**config.mk**
```make
export PLATFORM = asap7
export DESIGN_NAME = bit_stream_source
export DESIGN_NICKNAME = d
export VERILOG_FILES = /design/src/rtl/bit_stream_source_pkg.sv /design/src/rtl/bit_stream_source_word_prefetch.sv /design/src/rtl/bit_stream_source.sv
export SDC_FILE = /design/constraint.sdc
export NUM_CORES = 1
export LEC_CHECK = 0
export BUFFER_PORTS_ARGS = -buffer_cell BUFx4_ASAP7_75t_R
export CAP_MARGIN = 15
export CELL_PAD_IN_SITES_DETAIL_PLACEMENT = 1
export CELL_PAD_IN_SITES_GLOBAL_PLACEMENT = 2
export CORE_MARGIN = 1.2
export CORE_UTILIZATION = 39
export CORNER = BC
export CTS_BUF_LIST = BUFx16f_ASAP7_75t_R
export CTS_CLUSTER_DIAMETER = 25
export CTS_CLUSTER_SIZE = 14
export DETAILED_ROUTE_END_ITERATION = 8
export MAX_ROUTING_LAYER = M5
export PLACE_DENSITY = 0.81
export RECOVER_POWER = 25
export SLEW_MARGIN = 20
export SYNTH_ARGS = -nofsm -noshare
export SYNTH_HDL_FRONTEND = slang
export SYNTH_SLANG_ARGS = --single-unit
export TNS_END_PERCENT = 1
```
**constraint.sdc**
```tcl
# times in ps, capacitances in fF
create_clock -name clock_100Mhz -period 270 [get_ports clock_100Mhz]
set_clock_uncertainty 10 [all_clocks]
set_input_delay 54 -clock clock_100Mhz [delete_from_list [all_inputs] [get_ports clock_100Mhz]]
set_output_delay 54 -clock clock_100Mhz [all_outputs]
set_load 0.5 [all_outputs]
```
**src/rtl/bit_stream_source_pkg.sv**
```systemverilog
// Shared constants for the serial bit-stream source and its downstream pattern detector.
package bit_stream_source_pkg;

  localparam int WORD_W_DEF = 8;
  localparam int ADDR_W_DEF = 10;
  localparam int LEN_W_DEF  = 16;

  localparam logic [2:0] ST_IDLE  = 3'd0;
  localparam logic [2:0] ST_FILL  = 3'd1;
  localparam logic [2:0] ST_PRIME = 3'd2;
  localparam logic [2:0] ST_RUN   = 3'd3;
  localparam logic [2:0] ST_FIN   = 3'd4;

  localparam logic [3:0] PATTERN = 4'b1011;

endpackage

```
**src/rtl/bit_stream_source_word_prefetch.sv**
```systemverilog
// One-word prefetch buffer with a full flag; load fills it, take marks it empty.
module word_prefetch #(
  parameter int WORD_W = 8
) (
  input  logic              clk_i,
  input  logic              rst_i,
  input  logic              load_i,
  input  logic [WORD_W-1:0] load_data_i,
  input  logic              take_i,
  output logic [WORD_W-1:0] data_o,
  output logic              full_o
);

  logic [WORD_W-1:0] data_q;
  logic              full_q;

  always_ff @(posedge clk_i or posedge rst_i) begin
    if (rst_i) begin
      data_q <= '0;
      full_q <= 1'b0;
    end else if (load_i) begin
      data_q <= load_data_i;
      full_q <= 1'b1;
    end else if (take_i) begin
      full_q <= 1'b0;
    end
  end

  assign data_o = data_q;
  assign full_o = full_q;

endmodule

```
**src/rtl/bit_stream_source.sv**
```systemverilog
// Streams BRAM words out MSB-first, one bit per rate tick, with a one-word prefetch so
// word boundaries never stall.
module bit_stream_source
  import bit_stream_source_pkg::*;
#(
  parameter int WORD_W = WORD_W_DEF,
  parameter int ADDR_W = ADDR_W_DEF,
  parameter int LEN_W  = LEN_W_DEF
) (
  input  logic              clock_100Mhz,
  input  logic              reset,
  input  logic              one_second_enable,
  input  logic              start,
  input  logic [LEN_W-1:0]  num_bits,
  output logic              ram_en,
  output logic [ADDR_W-1:0] ram_addr,
  input  logic [WORD_W-1:0] ram_data,
  output logic              serial_bit,
  output logic              bit_valid,
  output logic              busy,
  output logic              done
);

  localparam int IDX_W = (WORD_W > 1) ? $clog2(WORD_W) : 1;
  localparam logic [IDX_W-1:0] LAST_IDX = IDX_W'(WORD_W - 1);

  logic [2:0]        state_q, state_d;
  logic [LEN_W-1:0]  bits_left_q, bits_left_d;
  logic [IDX_W-1:0]  bit_idx_q, bit_idx_d;
  logic [WORD_W-1:0] shift_q, shift_d;
  logic [ADDR_W-1:0] addr_q, addr_d;
  logic              ram_en_q, ram_en_d;
  logic              data_vld_q;
  logic              serial_q, serial_d;
  logic              valid_q, valid_d;
  logic              busy_q, busy_d;
  logic              done_q, done_d;

  logic              pf_load, pf_take, pf_full;
  logic [WORD_W-1:0] pf_data;

  // Read data lands one clock after ram_en; in PRIME it is word 0, later reads refill the prefetch.
  assign pf_load = data_vld_q && (state_q == ST_RUN);

  word_prefetch #(.WORD_W(WORD_W)) u_prefetch (
    .clk_i       (clock_100Mhz),
    .rst_i       (reset),
    .load_i      (pf_load),
    .load_data_i (ram_data),
    .take_i      (pf_take),
    .data_o      (pf_data),
    .full_o      (pf_full)
  );

  always_comb begin
    state_d     = state_q;
    bits_left_d = bits_left_q;
    bit_idx_d   = bit_idx_q;
    shift_d     = shift_q;
    addr_d      = addr_q;
    ram_en_d    = 1'b0;
    serial_d    = serial_q;
    valid_d     = 1'b0;
    busy_d      = busy_q;
    done_d      = 1'b0;
    pf_take     = 1'b0;
    case (state_q)
      ST_IDLE: begin
        if (start) begin
          if (num_bits != '0) begin
            bits_left_d = num_bits;
            bit_idx_d   = '0;
            addr_d      = '0;
            ram_en_d    = 1'b1;
            busy_d      = 1'b1;
            state_d     = ST_FILL;
          end else begin
            done_d = 1'b1;
          end
        end
      end
      ST_FILL: begin
        addr_d   = addr_q + ADDR_W'(1);
        ram_en_d = 1'b1;
        state_d  = ST_PRIME;
      end
      ST_PRIME: begin
        shift_d = ram_data;
        state_d = ST_RUN;
      end
      ST_RUN: begin
        if (one_second_enable) begin
          serial_d    = shift_q[WORD_W-1];
          valid_d     = 1'b1;
          bits_left_d = bits_left_q - LEN_W'(1);
          if (bit_idx_q == LAST_IDX) begin
            shift_d   = pf_data;
            pf_take   = pf_full;
            bit_idx_d = '0;
            if (bits_left_q != LEN_W'(1)) begin
              addr_d   = addr_q + ADDR_W'(1);
              ram_en_d = 1'b1;
            end
          end else begin
            shift_d   = {shift_q[WORD_W-2:0], 1'b0};
            bit_idx_d = bit_idx_q + IDX_W'(1);
          end
          if (bits_left_q == LEN_W'(1)) state_d = ST_FIN;
        end
      end
      ST_FIN: begin
        done_d  = 1'b1;
        busy_d  = 1'b0;
        state_d = ST_IDLE;
      end
      default: state_d = ST_IDLE;
    endcase
  end

  always_ff @(posedge clock_100Mhz or posedge reset) begin
    if (reset) begin
      state_q     <= ST_IDLE;
      bits_left_q <= '0;
      bit_idx_q   <= '0;
      shift_q     <= '0;
      addr_q      <= '0;
      ram_en_q    <= 1'b0;
      data_vld_q  <= 1'b0;
      serial_q    <= 1'b0;
      valid_q     <= 1'b0;
      busy_q      <= 1'b0;
      done_q      <= 1'b0;
    end else begin
      state_q     <= state_d;
      bits_left_q <= bits_left_d;
      bit_idx_q   <= bit_idx_d;
      shift_q     <= shift_d;
      addr_q      <= addr_d;
      ram_en_q    <= ram_en_d;
      data_vld_q  <= ram_en_q;
      serial_q    <= serial_d;
      valid_q     <= valid_d;
      busy_q      <= busy_d;
      done_q      <= done_d;
    end
  end

  assign ram_en     = ram_en_q;
  assign ram_addr   = addr_q;
  assign serial_bit = serial_q;
  assign bit_valid  = valid_q;
  assign busy       = busy_q;
  assign done       = done_q;

endmodule

```
Yosys cells after proc, flatten, opt, wreduce, memory -nomap -nowiden

Index checks and enable logic that the tools add are counted.

Add/subtract/negate cells: 3
Equality and inequality tests: 13
Mux-type cells: 37
Reductions and logical operators: 13

Operator list:

| kind                  | number |
|---|---|
| $mux 10               | 5 |
| $mux 16               | 3 |
| $pmux 16 s2           | 1 |
| $pmux 10 s3           | 1 |
| $mux 3                | 8 |
| $eq 16x1->1 const B   | 1 |
| $mux 8                | 2 |
| $ne 16x1->1 const B   | 1 |
| $pmux 8 s2            | 1 |
| $reduce_bool 16->1    | 1 |
| $sub 16x1->16 const B | 1 |
| $pmux 3 s4            | 1 |
| $mux 1                | 11 |
| $add 10x1->10 const B | 1 |
| $reduce_and 4->1      | 2 |
| $eq 3x2->1 const B    | 2 |
| $eq 3x3->1 const B    | 2 |
| $ne 2x1->1 const B    | 3 |
| $ne 2x2->1 const B    | 3 |
| $pmux 3 s2            | 1 |
| $reduce_and 6->1      | 1 |
| $reduce_bool 2->1     | 3 |
| $pmux 1 s2            | 2 |
| $reduce_and 2->1      | 2 |
| 7 further kinds       | 7 |

Bits in registers: 54
Output and inout port bits: 15

Longest topological paths before layout

Gate-level depths: netlist of the first run.

Depth in word-level cells: 5
Mapped depth: 9
Mapped depth without buffers: 6

Modules after synthesis

Synthesis of the first run repeated with hierarchy kept, for this count alone.

Cells, all modules: 337
Area total of the unflattened synthesis: 46.933 um2

Modules (own cells, without submodules):

| module            | instances | cells each | area each (um2) | sequential area each (um2) |
|---|---|---|---|---|
| bit_stream_source | 1         | 298        | 41.101          | 17.438 |
| word_prefetch     | 1         | 39         | 5.832           | 3.412 |

Worst setup path after synthesis of the first run

Ideal clock, no wire load.

Kind: register -> register
From: register state_q[1]
To: register bits_left_q[0]
Library setup time: 14.6 ps
Data arrival time: 199.7 ps
Data required time: 245.4 ps
Setup slack: 45.6 ps
Stages on the path, launching flop included: 9
Path buffers: 2
Cell sequence: DFFASRHQNx1 INVx1 AND3x1 BUFx2 NAND2x1 NAND2x2 BUFx4f OA21x2 OA22x2

Word-level cells in the longest chain between the ends: 3
Elaborated cells between the ends (all ways): 8

Ends and longest elaborated chain:

| what                                                             | line                     | text |
|---|---|---|
| from (decl)                                                      | bit_stream_source.sv:27  | `logic [2:0] state_q, state_d;` |
| from (signal assigned)                                           | bit_stream_source.sv:134 | `state_q <= state_d;` |
| $eq 3x2->1 / $logic_not 3->1 (equally long branches)             | bit_stream_source.sv:67  | `case (state_q)` |
| $ne 2x2->1 (no line) / $reduce_bool 2->1 (equally long branches) | n/a                      |  |
| $reduce_and 4->1 (no line)                                       | n/a                      |  |
| to (signal assigned)                                             | bit_stream_source.sv:135 | `bits_left_q <= bits_left_d;` |
| to (decl)                                                        | bit_stream_source.sv:28  | `logic [LEN_W-1:0] bits_left_q, bits_left_d;` |

Parallel ways exist; a longest one is shown, timed or not.
A chain may end at the register's enable or synchronous reset.

Final worst setup path of the first run

From: register state_q[1]
To: register addr_q[0] (netlist: ram_addr[0])

Word-level cells in the longest chain between the ends: 3
Elaborated cells between the ends (all ways): 11

Ends and longest elaborated chain:

| what                                         | line                     | text |
|---|---|---|
| $eq 3x2->1 (tied with other cells)           | bit_stream_source.sv:67  |  |
| $ne 2x1->1 (no line) (tied with other cells) | n/a                      |  |
| $reduce_and 6->1 (no line)                   | n/a                      |  |
| to (signal assigned)                         | bit_stream_source.sv:138 | `addr_q <= addr_d;` |
| to (decl)                                    | bit_stream_source.sv:31  | `logic [ADDR_W-1:0] addr_q, addr_d;` |

Parallel ways exist; a longest one is shown, timed or not.

==> impl_results.md, run 1 <==
- Antenna Violating Nets Remaining: 0
- Crit Path Max Fanout: 12
- Post-Place Worst Slack: around 19 ps
- Post-CTS sizing: 0
- NetSw: roughly 330 uW
- DRC marker count from the first detailed-route iteration: 57
- Layout Cells excl Fill: about 500
- CTS Sinks: 54
- Die H: 13.3 um
- CP Buf/Inv Count: 0
- Yosys reg bits: 54
- Seq/Total Area, Yosys: about 45%
- Die width: 13.3 um
- Initial Util: roughly 40%
- Final setup vio count: 0
- Vias: 3301
- Clock Pin Slew Worst Setup and Hold Paths: 11 ps
- Residual DRC: 0
- Drt pass-1 iters: 3
- Worst Path Required: ~280 ps
- Crit-path max cell delay: 59 ps
- Post-synth top area cell: DFFASRHQNx1
- Global-route wire length before repair: 1.57 mm
- Fin util: between 40% and 50%
- Critical path type: flop to flop
- Worst setup margin: 28.4 ps
- Crit end category: flop
- FMAX: between 4 and 5 GHz
- Hold slack: 25.8 ps
- CTS root buf: BUFx16f
- Routability Congestion: around 0.60
- Max-slew violation count: 0
- Internal power: 721 uW
- GR Overflow Total: 0
- Number of global-route vias before repair: 3254
- Total track usage: just under 9%
- Flop pwr share: 41.5%
- Warnings from Yosys: 1
- Top delay family on crit path: compound AO/OA/AOI/OAI gates
- Avg WL per Cell: around 1.9 um
- Ant diodes: 0
- CP Cell Sequence: AND3x2 -> NAND2x1 -> AO21x1 -> OA211x2 -> XNOR2x2 -> AND2x2
- R2R setup slack: 28 ps
- Setup TNS: 0 ps
- Worst-margin pin slew: 185 ps
- Nets@finish: 453
- Largest net degree at the start of global routing: 55
- Synth area leaders: DFFASRHQNx1, NAND2x1, OA21x2, AO21x1, OAI21x1
- RSZ-0062 raised after global routing: false
- Sw frac: 31.3%
- R2R cell count: 6
- Slew margin rel.: 42.3%
- Slowest-stage cell, CP: DFFASRHQNx1
- Mapped Cells: ~330
- Post-Syn Area: 45.9 sq um
- IO buf count: between 40 and 50
- IO Pins: 43
- Via/cell ratio: 6.55
- Library cells used by synthesis: 34
- WP data arrival: 252 ps
- PD cells: between 15000 and 20000 nW/um^2
- Total design power: around 1.0 mW
- Core area: 114 sq um
- Leak Pwr: ~32 nW
- Tmin final: 242 ps
- Syn Area/Cell: roughly 0.14 sq um
- TritonCTS clock tree: done
- Post-CTS setup buffers: 0
- Hold Violations, Final: 0
- Type of origin of the critical path: flop
- Placed insts: roughly 500
- Fraction of layout cells with a size suffix above 1: a little over a quarter
- Post-synth top area share: 44.6%
- Max cap viols: 0
- Hold path start: ram_en$_DFF_PP0_
- Sink of the worst hold path: data_vld_q$_DFF_PP0_
- VDD IR max: 5.68 mV
- Clock share of power: a little under 30%
- Hold Path Depth: 1
- Logic pwr share: 29.5%
- DP Area: 54.4 sq um
- TritonCTS Buffers: 5
- HP Class: flop to flop
- Detailed Route WL: approximately 960 um
- CTS Hold Bufs: 0
- Worst r2r dst: ram_addr[0]$_DFFE_PP0P_
- Final instance area: 56.4 sq um
- Reg2reg start: state_q[1]$_DFFE_PP0P_
- Status: finished, final reports clean
- Syn-to-layout area delta: 22.8%
- Main synth FF type: DFFASRHQNx1
- Final HPWL DP: 682 um
- Max clock buf depth: 2
- Floorplan row count: 39
- Clock Latency Late Sink: 34 ps
- Final period util: 89.5%
- CTS H-Tree Depth: 2
- Die area: ~180 sq um
- Share of synthesized registers carrying an async set or reset: 100%
power groups by stage:
stage	clock, mW	combinational [mW]	sequential [mW]
6_report	0.304	0.309	0.436
2_1_floorplan	0	0.233	0.445
5_1_grt	0.318	0.325	0.441
3_3_place_gp	0	0.306	0.440
3_5_place_dp	0	0.309	0.441
4_1_cts	0.309	0.311	0.436
worst max path at each step:
stage / to / slack, ps / start / cells past startpoint
floorplan: bits_left_q[0]$_DFFE_PP0P_ / 46 / state_q[1]$_DFFE_PP0P_ / 8
global placement: ram_addr[0]$_DFFE_PP0P_ / 21 / num_bits[8] / 7
detailed placement: ram_addr[0]$_DFFE_PP0P_ / 19 / num_bits[8] / 7
CTS: ram_addr[0]$_DFFE_PP0P_ / 28 / state_q[1]$_DFFE_PP0P_ / 6
global route: ram_addr[0]$_DFFE_PP0P_ / 22 / state_q[1]$_DFFE_PP0P_ / 6
finish: ram_addr[0]$_DFFE_PP0P_ / 28 / state_q[1]$_DFFE_PP0P_ / 6
cell usage after synthesis, types with 4 or more instances:
master / n
AND2x2: 9
AND3x1: 9
AND4x1: 6
AO21x1: 28
AO32x1: 10
AOI21x1: 8
AOI22x1: 9
BUFx2: 12
BUFx3: 4
DFFASRHQNx1: 54
INVx1: 39
NAND2x1: 40
NOR2x1: 5
OA211x2: 8
OA21x2: 26
OAI21x1: 15
OR3x1: 17
OR4x1: 7
cell families (layout without fill, tap and decap cells):
family	Yosys count	after routing	share of synthesized area [%]
buffers and inverters	59	103	7.52
AOI/OAI and AO/OA	109	109	25.9
and+or+nand+nor	105	105	21.5
other	1	54	0.0952
DFF	54	54	44.6
xor gates and xnor gates	1	1	0.349
metal layers:
metal  GRT usage (%)  routed length (um)  part of all wire, %
M6                 -                   0                    0
M5              2.13                  33                  3.5
M2              15.4                 401                   42
M4              1.47                  47                  4.9
M3              13.6                 473                   50
M7                 -                   0                    0
state kept, by name, indices dropped and copies added, names as in the netlist:
register and flops:
state_q 3, busy 1, serial_bit 1, bit_valid 1
ram_addr 10, data_vld_q 1, bits_left_q 16, done 1
u_prefetch.data_o 8, ram_en 1, shift_q 8, bit_idx_q 3
layout by cell type (no fill, tap or decap), drive strengths merged:
master,instances
OA21,26
AO32,10
NOR3,1
AND5,1
AO22,1
DFFASRHQN,54
OR2,3
INV,41
OR3,17
BUF,61
OAI22,2
NOR2,5
CKINVDC,1
TIEHI,54
XNOR2,1
OA211,8
AOI22,9
NAND2,41
AND2,10
OA22,2
NAND3,2
AOI21,8
AND3,11
OAI21,15
AND4,6
OR4,7
AO21,28
OR5,1
cell type report:
class / count / area [sq um]
Fill cell: 786 / 57.3
Multi-Input combinational cell: 215 / 22.0
Sequential cell: 54 / 20.5
Timing Repair Buffer: 56 / 5.55
Tie cell: 54 / 2.36
Tap cell: 78 / 2.27
Inverter: 39 / 1.71
Clock buffer: 5 / 1.60
Clock inverter: 3 / 0.496
Power figures use the tool's default switching activity.
==> run 2, diff against run 1 <==
--- a/config.mk
+++ b/config.mk
@@ -9,6 +9,7 @@
 export CAP_MARGIN = 15
 export CELL_PAD_IN_SITES_DETAIL_PLACEMENT = 1
 export CELL_PAD_IN_SITES_GLOBAL_PLACEMENT = 2
+export CORE_ASPECT_RATIO = 0.5
 export CORE_MARGIN = 1.2
 export CORE_UTILIZATION = 39
 export CORNER = BC
@@ -19,7 +20,7 @@
 export MAX_ROUTING_LAYER = M5
 export PLACE_DENSITY = 0.81
 export RECOVER_POWER = 25
-export SLEW_MARGIN = 20
+export SLEW_MARGIN = 15
 export SYNTH_ARGS = -nofsm -noshare
 export SYNTH_HDL_FRONTEND = slang
 export SYNTH_SLANG_ARGS = --single-unit
==> run 2 against run 1 <==
  * Clock power down 4%
  * Die area increased by 1.8%
  * Setup slack worse by 3.6 ps
  * Count of clock-buffer cells in the layout unchanged
  * First-iteration DRC count up 30%
  * Critical path depth is 1 higher
  * Global-route usage rose by 0.23 points
  * Cell count decreased by 6.2%
  * Via count increased by 1.0%
  * Sequential cell count unchanged
  * Routed wire length increased by 2.5%
  * Non-clock buffer count is 7 lower
  * Largest cell class unchanged
==> impl_results.md, run 2 (synthesis results as in run 1) <==
- Hold Violations, Final: 0
- Final HPWL DP: 718 um
- Post-CTS setup buffers: 0
- Global-route wire length before repair: 1.60 mm
- HP Class: flop to flop
- Number of global-route vias before repair: roughly 3300
- CTS root buf: BUFx16f
- Routability Congestion: 0.599
- VDD IR max: 5.51 mV
- R2R setup slack: between 20 and 25 ps
- Die area: 179 sq um
- TritonCTS clock tree: done
- Status: finished, final reports clean
- Slew margin rel.: a little over two fifths
- DRC marker count from the first detailed-route iteration: 74
- Max-slew violation count: 0
- Most frequent cells in the layout: DFFASRHQNx1, TIEHIx1, BUFx4
- Post-Place Worst Slack: 16.6 ps
- Clock Pin Slew Worst Setup and Hold Paths: approximately 10 ps
- Leak Pwr: around 30 nW
- IO buf count: 42
- Worst setup path start: state_q[1]$_DFFE_PP0P_
- Nets@finish: ~450
- Worst setup margin: roughly 25 ps
- PD cells: 18800 nW/um^2
- Floorplan row count: 27
- Largest register FFs: 16
- Avg WL per Cell: 2.07 um
- Final setup vio count: 0
- Largest net degree at the start of global routing: 55
- Final period util: around nine tenths
- Crit Path Max Fanout: 15
- Critical path type: flop to flop
- Crit end category: flop
- Vias: 3334
- Tmin final: 245 ps
- Worst Path Required: roughly 280 ps
- Via/cell ratio: 7.05
- TritonCTS Buffers: 5
- Setup TNS: 0 ps
- Ant diodes: 0
- GR Overflow Total: 0
- FMAX: 4.08 GHz
- Type of origin of the critical path: flop
- CTS Sinks: 54
- Sw frac: 31.0%
- Clock share of power: about 28%
- Fraction of layout cells with a size suffix above 1: 26.3%
- Biggest register: bits_left_q
- Hold path start: ram_en$_DFF_PP0_
- Max cap viols: 0
- Die width: 17.7 um
- DP Area: 53.0 sq um
- Hold slack: 25.2 ps
- Residual DRC: 0
- Reg2reg start: state_q[1]$_DFFE_PP0P_
- RSZ-0062 raised after global routing: false
- Clock Latency Late Sink: 33 ps
- Number of fill cells: 760
- Flop pwr share: 43.1%
- Initial Util: 41.2%
- Logic pwr share: 28.5%
- Worst-margin pin slew: between 150 and 200 ps
- IO Pins: 43
- CTS H-Tree Depth: 2
- WP data arrival: 253 ps
- Syn-to-layout area delta: 19.4%
- Internal power: a little over 700 uW
- Final instance area: between 50 and 60 sq um
- Drt pass-1 iters: 4
- Core area: 111 sq um
- NetSw: 319 uW
- Die H: 10.1 um
- Max clock buf depth: 2
- Total track usage: 8.95%
- CTS Hold Bufs: 0
- Detailed Route WL: 979 um
- Antenna Violating Nets Remaining: 0
- Post-CTS sizing: 0
[run 2: power groups by stage]
stage / Sequential (mW) / Combinational [mW] / Clock (mW)
floorplan: 0.445 / 0.233 / 0
global route: 0.449 / 0.310 / 0.307
finish: 0.444 / 0.294 / 0.292
detailed placement: 0.449 / 0.293 / 0
CTS: 0.444 / 0.295 / 0.295
global placement: 0.447 / 0.290 / 0
[run 2: final cells by class]
type	count	area (sq um)	area share, %
Multi-Input combinational cell	215	22.0	40.1
Sequential cell	54	20.5	37.3
Timing Repair Buffer	49	4.94	9.01
Tie cell	54	2.36	4.31
Inverter	39	1.71	3.11
Clock buffer	5	1.60	2.92
Tap cell	54	1.57	2.87
Clock inverter	3	0.204	0.372
[run 2: through the flow]
stage	utilization [%]	power [mW]	std cells
finish	49.2	1.03	473
global route	49.2	1.07	473
CTS	49.2	1.03	473
detailed placement	47.6	0.742	465
global placement	47.6	0.737	465
floorplan	-	0.677	382
[run 2: worst max-delay path: stages (launching register included)]
cell and delay [ps]:
DFFASRHQNx1 59, INVx1 24, AND3x1 26, NAND2x1 19
NAND2x2 35, BUFx3 30, OAI21x1 12, AOI22x1 12
[run 2: path summary, 6_finish.rpt]
kind,to,cells past startpoint
max in group asynchronous,bits_left_q[11]$_DFFE_PP0P_,3
worst min register to register,data_vld_q$_DFF_PP0_,1
worst min-delay path,data_vld_q$_DFF_PP0_,1
worst max register to register,bits_left_q[13]$_DFFE_PP0P_,7
worst max-delay path,bits_left_q[13]$_DFFE_PP0P_,7
min in group asynchronous,u_prefetch.data_o[5]$_DFFE_PP0P_,3
[run 2: metal layers]
| layer | routed length [um] | part of all wire (%) | global-route usage (%) | vias up |
|---|---|---|---|---|
| M2 | 432 | 44 | 16.1 | 1902 |
| M5 | 44 | 4.5 | 2.20 | 0 |
| M1 | - | - | - | 1264 |
| M7 | 0 | 0 | - | - |
| M6 | 0 | 0 | - | 0 |
| M3 | 449 | 46 | 13.4 | 132 |
| M4 | 52 | 5.3 | 1.82 | 36 |
==> run 3, diff against run 2 <==
--- a/config.mk
+++ b/config.mk
@@ -10,7 +10,7 @@
 export CELL_PAD_IN_SITES_DETAIL_PLACEMENT = 1
 export CELL_PAD_IN_SITES_GLOBAL_PLACEMENT = 2
 export CORE_ASPECT_RATIO = 0.5
-export CORE_MARGIN = 1.2
+export CORE_MARGIN = 0.75
 export CORE_UTILIZATION = 39
 export CORNER = BC
 export CTS_BUF_LIST = BUFx16f_ASAP7_75t_R
--- a/constraint.sdc
+++ b/constraint.sdc
@@ -3,4 +3,4 @@
 set_clock_uncertainty 10 [all_clocks]
 set_input_delay 54 -clock clock_100Mhz [delete_from_list [all_inputs] [get_ports clock_100Mhz]]
 set_output_delay 54 -clock clock_100Mhz [all_outputs]
-set_load 0.5 [all_outputs]
+set_load 10 [all_outputs]
==> run 3 against run 2 <==
  * Sequential power hardly changed
  * Cell area is 0.37% higher
  * Largest cell class unchanged
  * Worst hold slack better by 0.061 ps
  * First-iteration DRC count is 74% higher
==> impl_results.md, run 3 (synthesis results as in run 1) <==
- Status: finished, final reports clean
- Final HPWL DP: 701 um
- Total design power: 1.08 mW
- Hold Violations, Final: 0
- Hold Path Depth: 1
- Crit end category: flop
- Initial Util: 39.6%
- Final instance area: ~55 sq um
- Die H: 9.18 um
- Crit Path Max Fanout: 12
- Final setup vio count: 0
- DP Area: 53.3 sq um
- Max cap viols: 0
- FMAX: 4.14 GHz
- Avg WL per Cell: slightly above 2 um
- Clock Latency Late Sink: about 32 ps
- CTS Sinks: 54
- Post-CTS setup buffers: 0
- Final period util: 89.5%
- Max-slew violation count: 0
- Worst-margin pin slew: ~190 ps
- Residual DRC: 0
- Biggest register: bits_left_q
- Hold path start: ram_en$_DFF_PP0_
- Worst setup margin: 28.3 ps
- Detailed Route WL: 966 um
- Via/cell ratio: 7.16
- Floorplan row count: 28
- R2R setup slack: between 20 and 30 ps
- Tmin final: 242 ps
- Slew margin rel.: 42.0%
- CTS H-Tree Depth: 2
- CTS Hold Bufs: 0
- DRC marker count from the first detailed-route iteration: 129
- HP Class: flop to flop
- RSZ-0062 raised after global routing: false
- CTS root buf: BUFx16f
- Core area: around 120 sq um
- Vias: roughly 3400
- WP data arrival: 251 ps
- Type of origin of the critical path: flop
- Sink of the worst hold path: data_vld_q$_DFF_PP0_
- Most frequent cells in the layout: DFFASRHQNx1, TIEHIx1, BUFx4
- Largest net degree at the start of global routing: between 50 and 60
- Worst r2r dst: ram_addr[0]$_DFFE_PP0P_
- Clock Pin Slew Worst Setup and Hold Paths: ~10 ps
- Drt pass-1 iters: 3
- Fraction of layout cells with a size suffix above 1: 26.2%
- Ant diodes: 0
- Leak Pwr: 31.0 nW
- Setup TNS: 0 ps
- Die area: between 150 and 200 sq um
- R2R cell count: 6
- Post-Place Worst Slack: 16.3 ps
- Global-route wire length before repair: 1.59 mm
- Max clock buf depth: 2
- TritonCTS clock tree: done
- Number of global-route vias before repair: 3366
- Nets@finish: around 450
- Syn-to-layout area delta: 19.8%
- Worst Path Required: 279 ps
- PD cells: 19600 nW/um^2
- Reg2reg start: state_q[1]$_DFFE_PP0P_
- TritonCTS Buffers: 5
- Antenna Violating Nets Remaining: 0
- Critical path type: flop to flop
- Die width: 16.8 um
- VDD IR max: 6.24 mV
- Post-CTS sizing: 0
- IO buf count: 42
- Routability Congestion: approximately 0.6
- GR Overflow Total: 0
- Total track usage: between 10% and 20%
- Largest register FFs: 16
- IO Pins: 43
## run 3: cell count changes in the layout (fill, tap and decap cells not counted), sizes merged
cell | before | now
BUF | 54 | 55
## run 3: final cells by class
class | instances | area, sq um
fill | 743 | 60.9
multi-input combinational | 215 | 22.0
sequential | 54 | 20.5
timing repair buffer | 50 | 5.09
tie | 54 | 2.36
inverter | 39 | 1.71
tap | 56 | 1.63
clock buffer | 5 | 1.60
clock inverter | 3 | 0.204
## run 3: layer usage
metal  vias to the layer above  track usage (%)  wire length (um)
M1                        1266                -                 -
M2                        1946             19.6               417
M3                         164             14.7               451
M4                          31             2.15                72
M5                           0             1.77                25
M6                           0                -                 0
M7                           -                -                 0
## run 3: where the power goes
| group | internal (mW) | switching [mW] | leakage (nW) |
|---|---|---|---|
| combinational | 0.168 | 0.173 | 22.9 |
| sequential | 0.370 | 0.0738 | 6.42 |
| clock | 0.174 | 0.118 | 1.76 |
## run 3: worst max-delay path: stages (launching register included)
cell         delay, ps
DFFASRHQNx1         58
AND3x2              32
NAND2x1             10
AO21x1              27
OA211x2             47
XNOR2x2             27
AND2x2              14
## run 3: worst max path at each step
stage                                       from                         end  slack [ps]
after global placement               num_bits[8]     ram_addr[0]$_DFFE_PP0P_          19
after floorplan           state_q[1]$_DFFE_PP0P_  bits_left_q[0]$_DFFE_PP0P_          46
after CTS                 state_q[1]$_DFFE_PP0P_     ram_addr[0]$_DFFE_PP0P_          30
final                     state_q[1]$_DFFE_PP0P_     ram_addr[0]$_DFFE_PP0P_          28
after detailed placement             num_bits[8]     ram_addr[0]$_DFFE_PP0P_          16
after global routing      state_q[0]$_DFFE_PP0P_     ram_addr[0]$_DFFE_PP0P_          23
## run 3: metrics by stage
| step | util [%] | hold slack (ps) | instances |
|---|---|---|---|
| after floorplan | - | 27.1 | 382 |
| after global placement | 46.0 | 25.2 | 468 |
| after detailed placement | 46.0 | 25.5 | 468 |
| after CTS | 47.5 | 25.2 | 476 |
| after global routing | 47.5 | 28.2 | 476 |
| final | 47.5 | 25.2 | 476 |
